`src/rtl/id_stage_hazard.sv`:
```
// ID stage: decode, 32x32 register file, sign-extend, load-use stall, ID/EX register.
// Optional WB_BYPASS_EN: same-cycle WB write is visible to the ID register read.
module id_stage_hazard #(
    parameter int NUM_REGS = 32,
    parameter int DATA_W   = 32
) (
    input  logic              clock,
    input  logic              reset,
    input  logic [DATA_W-1:0] PC_plus_four_in,
    input  logic [31:0]       instruction_in,
    input  logic              valid_in,
    input  logic              RegWrite_wb,
    input  logic [4:0]        write_reg_wb,
    input  logic [DATA_W-1:0] write_data_wb,
    output logic              stall,
    output logic [DATA_W-1:0] PC_plus_four_out,
    output logic [DATA_W-1:0] read_data_1,
    output logic [DATA_W-1:0] read_data_2,
    output logic [DATA_W-1:0] sign_ext_imm,
    output logic [4:0]        rs_out,
    output logic [4:0]        rt_out,
    output logic [4:0]        rd_out,
    output logic              RegWrite,
    output logic              MemtoReg,
    output logic              MemRead,
    output logic              MemWrite,
    output logic              Branch,
    output logic              ALUSrc,
    output logic              RegDst,
    output logic [1:0]        ALUOp,
    output logic              illegal_op
);

    typedef struct packed {
        logic       reg_write;
        logic       mem_to_reg;
        logic       mem_read;
        logic       mem_write;
        logic       branch;
        logic       alu_src;
        logic       reg_dst;
        logic [1:0] alu_op;
        logic       illegal;
    } ctrl_t;

    localparam logic [5:0] OP_RTYPE = 6'h00;
    localparam logic [5:0] OP_LW    = 6'h23;
    localparam logic [5:0] OP_SW    = 6'h2B;
    localparam logic [5:0] OP_BEQ   = 6'h04;
    localparam logic [5:0] OP_ADDI  = 6'h08;

    logic [DATA_W-1:0] regs_q [NUM_REGS];

    ctrl_t             ctrl_d, ctrl_q;
    logic [DATA_W-1:0] pc_q, rd1_d, rd1_q, rd2_d, rd2_q, imm_d, imm_q;
    logic [4:0]        rs_q, rt_q, rd_q;

    logic [5:0] opcode;
    logic [4:0] rs, rt, rd;
    logic       wb_en;

    assign opcode = instruction_in[31:26];
    assign rs     = instruction_in[25:21];
    assign rt     = instruction_in[20:16];
    assign rd     = instruction_in[15:11];
    assign imm_d  = {{(DATA_W-16){instruction_in[15]}}, instruction_in[15:0]};
    assign wb_en  = RegWrite_wb && (write_reg_wb != 5'd0);

    // Compares against the registered ID/EX load, so the bubble it inserts clears it next cycle.
    assign stall = !reset && valid_in && ctrl_q.mem_read && (rt_q != 5'd0) &&
                   ((rt_q == rs) || (rt_q == rt));

    always_comb begin
        rd1_d = (rs == 5'd0) ? '0 : regs_q[rs];
        rd2_d = (rt == 5'd0) ? '0 : regs_q[rt];
`ifdef WB_BYPASS_EN
        if (wb_en && (write_reg_wb == rs)) rd1_d = write_data_wb;
        if (wb_en && (write_reg_wb == rt)) rd2_d = write_data_wb;
`endif
    end

    always_comb begin
        ctrl_d = '0;
        unique case (opcode)
            OP_RTYPE: begin
                ctrl_d.reg_dst   = 1'b1;
                ctrl_d.reg_write = 1'b1;
                ctrl_d.alu_op    = 2'b10;
            end
            OP_LW: begin
                ctrl_d.alu_src    = 1'b1;
                ctrl_d.mem_to_reg = 1'b1;
                ctrl_d.reg_write  = 1'b1;
                ctrl_d.mem_read   = 1'b1;
            end
            OP_SW: begin
                ctrl_d.alu_src   = 1'b1;
                ctrl_d.mem_write = 1'b1;
            end
            OP_BEQ: begin
                ctrl_d.branch = 1'b1;
                ctrl_d.alu_op = 2'b01;
            end
            OP_ADDI: begin
                ctrl_d.alu_src   = 1'b1;
                ctrl_d.reg_write = 1'b1;
            end
            default: ctrl_d.illegal = 1'b1;
        endcase
        if (!valid_in || stall) ctrl_d = '0;
    end

    always_ff @(posedge clock) begin
        if (reset) begin
            for (int i = 0; i < NUM_REGS; i++) regs_q[i] <= '0;
        end else if (wb_en) begin
            regs_q[write_reg_wb] <= write_data_wb;
        end
    end

    always_ff @(posedge clock) begin
        if (reset) begin
            ctrl_q <= '0;
            pc_q   <= '0;
            rd1_q  <= '0;
            rd2_q  <= '0;
            imm_q  <= '0;
            rs_q   <= '0;
            rt_q   <= '0;
            rd_q   <= '0;
        end else begin
            ctrl_q <= ctrl_d;
            pc_q   <= PC_plus_four_in;
            rd1_q  <= rd1_d;
            rd2_q  <= rd2_d;
            imm_q  <= imm_d;
            rs_q   <= rs;
            rt_q   <= rt;
            rd_q   <= rd;
        end
    end

    assign PC_plus_four_out = pc_q;
    assign read_data_1      = rd1_q;
    assign read_data_2      = rd2_q;
    assign sign_ext_imm     = imm_q;
    assign rs_out           = rs_q;
    assign rt_out           = rt_q;
    assign rd_out           = rd_q;
    assign RegWrite         = ctrl_q.reg_write;
    assign MemtoReg         = ctrl_q.mem_to_reg;
    assign MemRead          = ctrl_q.mem_read;
    assign MemWrite         = ctrl_q.mem_write;
    assign Branch           = ctrl_q.branch;
    assign ALUSrc           = ctrl_q.alu_src;
    assign RegDst           = ctrl_q.reg_dst;
    assign ALUOp            = ctrl_q.alu_op;
    assign illegal_op       = ctrl_q.illegal;

endmodule

```
`config.mk`:
```
export PLATFORM = ihp-sg13g2
export DESIGN_NAME = id_stage_hazard
export DESIGN_NICKNAME = d
export VERILOG_FILES = /design/src/rtl/id_stage_hazard.sv
export SDC_FILE = /design/constraint.sdc
export NUM_CORES = 2
export LEC_CHECK = 0
export ABC_AREA = 1
export BUFFER_PORTS_ARGS = -buffer_cell sg13g2_buf_4
export CAP_MARGIN = 10
export CELL_PAD_IN_SITES_DETAIL_PLACEMENT = 0
export CELL_PAD_IN_SITES_GLOBAL_PLACEMENT = 1
export CORE_MARGIN = 25
export CORE_UTILIZATION = 49
export CTS_BUF_LIST = sg13g2_buf_16
export DETAILED_ROUTE_END_ITERATION = 16
export GPL_TIMING_DRIVEN = 0
export PLACE_DENSITY = 0.86
export SYNTH_ARGS = -nofsm -noshare
export SYNTH_HDL_FRONTEND = slang
export SYNTH_SLANG_ARGS = --single-unit
```
`constraint.sdc`:
```
create_clock -name clock -period 1.4 [get_ports clock]
set_input_delay 0.21 -clock clock [delete_from_list [all_inputs] [get_ports clock]]
set_output_delay 0.21 -clock clock [all_outputs]
set_load 0.01 [all_outputs]
```
==> impl_metrics.tcl <==
set metrics [dict create \
    status "complete, but fails checks" \
    failed_checks "fanout limit, setup timing" \
    ioPinCount 259 \
    drt_first_pass_iters 17 \
    wire_per_inst_microns 62.90 \
    wl_metal3_microns 218800 \
    relSlewSlack 0.7301 \
    drtAntennaViolNets 0 \
    io_buffers 246 \
    critPathKind "input pin to register" \
    hold_viol 0 \
    synth_area_sq_um 110300 \
    fmax_mhz 574.3 \
    p_sw_frac 0.2113 \
    max_slew.worst_pin.slew_ps 676.8 \
    viasPerCell 8.035 \
    htree_levels 5 \
    start_util 0.4929 \
    path_buf_inv 5 \
    p_seq_frac 0.511 \
    dominantRegCellSynth "dfrbpq_1" \
    synthTopCellsByArea "dfrbpq_1 (50%), o21ai_1 (14%), nand2_1 (8.7%)" \
    post-route-period-util 1.244 \
    crit_slowest_cell "buf_4" \
    dieHeight_microns 524.5 \
    period_minus_slack_ps 1741 \
    clkLatencyLatePin_ps 450 \
    synthCells 7446 \
    taps 0 \
    yosysTopAreaCellShare 0.4987 \
    crit_chain "buf_4 > buf_2 > buf_2 > buf_1 > buf_4 > nand3_1 > a21oi_1 > nor3_1 > o21ai_1 > nand2_1 > nor2b_1" \
    root_buffer "buf_16" \
    grt_pass1_vias 67150 \
    rsz0062_at_grt "yes" \
    muxShareOfSynthArea 0.002796 \
    cpPeakStageDelay_ps 290 \
    final_max_slew_viol_count 0 \
    dp_hpwl_microns 490600 \
    grt_pass1_wl_microns 769700 \
    cts_tree "done" \
    cp-start-kind "input pin" \
    syn_avg_cell_area_sq_um 14.82 \
    endpoint_kind "register" \
    ys_warn_count 1 \
    dieArea_sq_um 275100 \
    p_int_uw 68130 \
    placementRows 125 \
    cts_made_buffers 190 \
    synth_seq_cells 1123 \
    yosys.area.top_type "dfrbpq_1" \
    nets 9894 \
    synth-simple-area-share 0.1698 \
    fin_tns_setup_ps -38470 \
    critPathTopFamily "buffers and inverters" \
    core-area_sq_um 223900 \
    setup_viol 482 \
    cts.sinks 1123 \
    synth_compound_area_frac 0.2307 \
    detail_route.wirelength_microns 617500 \
    maxCapViolCount 0 \
    fin_skew_ps 25.25 \
    place.gp.congestion 0.7976 \
    comb_power_share 0.116 \
    drv_fanout 3 \
    drtIter0Drc 16500 \
    p_sw_uw 18250 \
    gr-total-overflow 0 \
    power_density_nw_per_um2 593.4 \
    synthToLayoutAreaGrowth_pct 31.95 \
    required_ps 1670 \
    p_clk_frac 0.373 \
    grt_usage 0.2781 \
    power_uw 86380 \
    die_w_microns 524.5 \
    grt_max_degree 17 \
    clk_pin_slew_worst_paths_ps 30 \
    metal4_length_microns 146400 \
    synth_comb_area_leader "compound AO/OA/AOI/OAI gates" \
    cts_buffer_depth 4 \
    synth-seq-area-share 0.4987 \
    via_count 78880 \
    wl_metal2_microns 181700 \
    synth.distinct_cells 35 \
    drive_gt1_frac 0.1723 \
    cp_max_fo 8 \
    drc 0 \
    antenna_found_initial 10 \
    synthXorXnorAreaFrac 0.0009210 \
    critical_path_arrival_ps 2010 \
    hold_class "input pin to register" \
    ir_worst_vdd_uv 22860 \
    layout_setup_ws_ps -341.2 \
    power_leakage_uw 5.976 \
]
## worst register-to-register path, stage by stage (launching register included)
cell and delay, ps:
dfrbpq_1 270, nand2b_1 120, nand3_1 80, nand3_1 70
nand3_1 300, nand3_1 230, nor2b_2 200
## metrics by stage
stage	hold slack, ps	area (sq um)	setup WS, ps	utilization	instances
floorplan	267.3	118500	176.2	-	8568
global placement	276.2	122000	-1338	0.5452	8814
detailed placement	280.9	126800	-2292	0.5666	9473
CTS	2.030	144000	-341.2	0.6431	9780
global route	18.21	145500	-356.7	0.6500	9804
finish	99.13	145600	-341.2	0.6504	9817
## cells by family after synthesis
family | count (synthesis)
mux | 17
compound gates | 2727
simple gates | 2331
xor+xnor | 7
other cells | 1
flops | 1123
buf+inv | 1240
## registers in the layout (all words and copies together) (netlist names), 2 cells and up
name / count
regs_q: 992
PC_plus_four_out: 32
read_data_1: 32
read_data_2: 32
sign_ext_imm: 16
rs_out: 5
rt_out: 5
ALUOp: 2
## layer usage
metal | share of wire | GRT usage | up-vias
Metal1 | - | - | 29580
Metal2 | 0.29 | 0.4762 | 34230
Metal3 | 0.35 | 0.4038 | 9967
Metal4 | 0.24 | 0.1845 | 5106
Metal5 | 0.11 | 0.06538 | -
## area by class of cell
type / count / area [sq um]
Buffer: 756 / 10060
Multi-Input combinational cell: 5082 / 45220
Tie cell: 1123 / 8150
Clock buffer: 204 / 9253
Fill cell: 11110 / 78270
Timing Repair Buffer: 1035 / 15110
Antenna cell: 16 / 87.09
Inverter: 478 / 2685
Sequential cell: 1123 / 55020
## what timing repair did
item,in CTS,in global routing
hold buffers,70,0
pin swaps,69,60
setup buffers,38,25
endpoints found under the hold margin,71,0
setup endpoints to repair,382,271
resized for setup,1155,198
## synth_stat cells (2+ instances only)
| cell | instances |
|---|---|
| nand3_1 | 262 |
| inv_2 | 3 |
| nor3_1 | 96 |
| and3_1 | 3 |
| xnor2_1 | 5 |
| mux2_1 | 17 |
| nor2_2 | 9 |
| o21ai_1 | 1659 |
| a21o_1 | 23 |
| nand3b_1 | 13 |
| buf_16 | 18 |
| a21oi_1 | 726 |
| inv_4 | 3 |
| buf_8 | 24 |
| nor2_1 | 170 |
| nor2b_1 | 172 |
| a22oi_1 | 302 |
| and2_1 | 6 |
| or2_1 | 2 |
| nand2_2 | 93 |
| buf_1 | 213 |
| buf_2 | 405 |
| xor2_1 | 2 |
| dfrbpq_1 | 1123 |
| nand4_1 | 7 |
| a221oi_1 | 17 |
| buf_4 | 102 |
| nand2b_1 | 177 |
| inv_1 | 472 |
| nor4_1 | 2 |
| nand2_1 | 1316 |
## cell usage in the layout (no fill, tap or decap), drive strengths merged
master,Yosys,layout
buf,762,1925
o21ai,1659,1659
nand2,1409,1409
tiehi,1,1123
dfrbpq,1123,1123
a21oi,726,726
inv,478,478
a22oi,302,302
nand3,262,262
nor2,179,179
nand2b,178,178
nor2b,172,172
nor3,97,97
dlygate4sd3,0,70
a21o,23,23
mux2,17,17
a221oi,17,17
antennanp,0,16
nand3b,13,13
nand4,7,7
and2,6,6
xnor2,5,5
and3,3,3
xor2,2,2
or2,2,2
nor4,2,2
or4,1,1
## power groups by stage
stage / sequential (uW) / combinational (uW) / clock, uW
floorplan: 44400 / 3040 / 0
global placement: 44500 / 6760 / 0
detailed placement: 44500 / 7680 / 0
CTS: 44100 / 8820 / 31700
global route: 44100 / 9520 / 32900
finish: 44100 / 10100 / 32200
## path summary, 6_finish.rpt
path,slack (ps),cells after the start,end,startpoint
hold / removal,100,3,regs_q[2][3],write_data_wb[3]
setup reg to reg,-10,6,read_data_1[8],regs_q[21][8]
setup / recovery,-340,11,read_data_2[22],instruction_in[17]
hold reg to reg,290,2,regs_q[11][1],regs_q[11][1]
(Power assumes the default switching activity.)
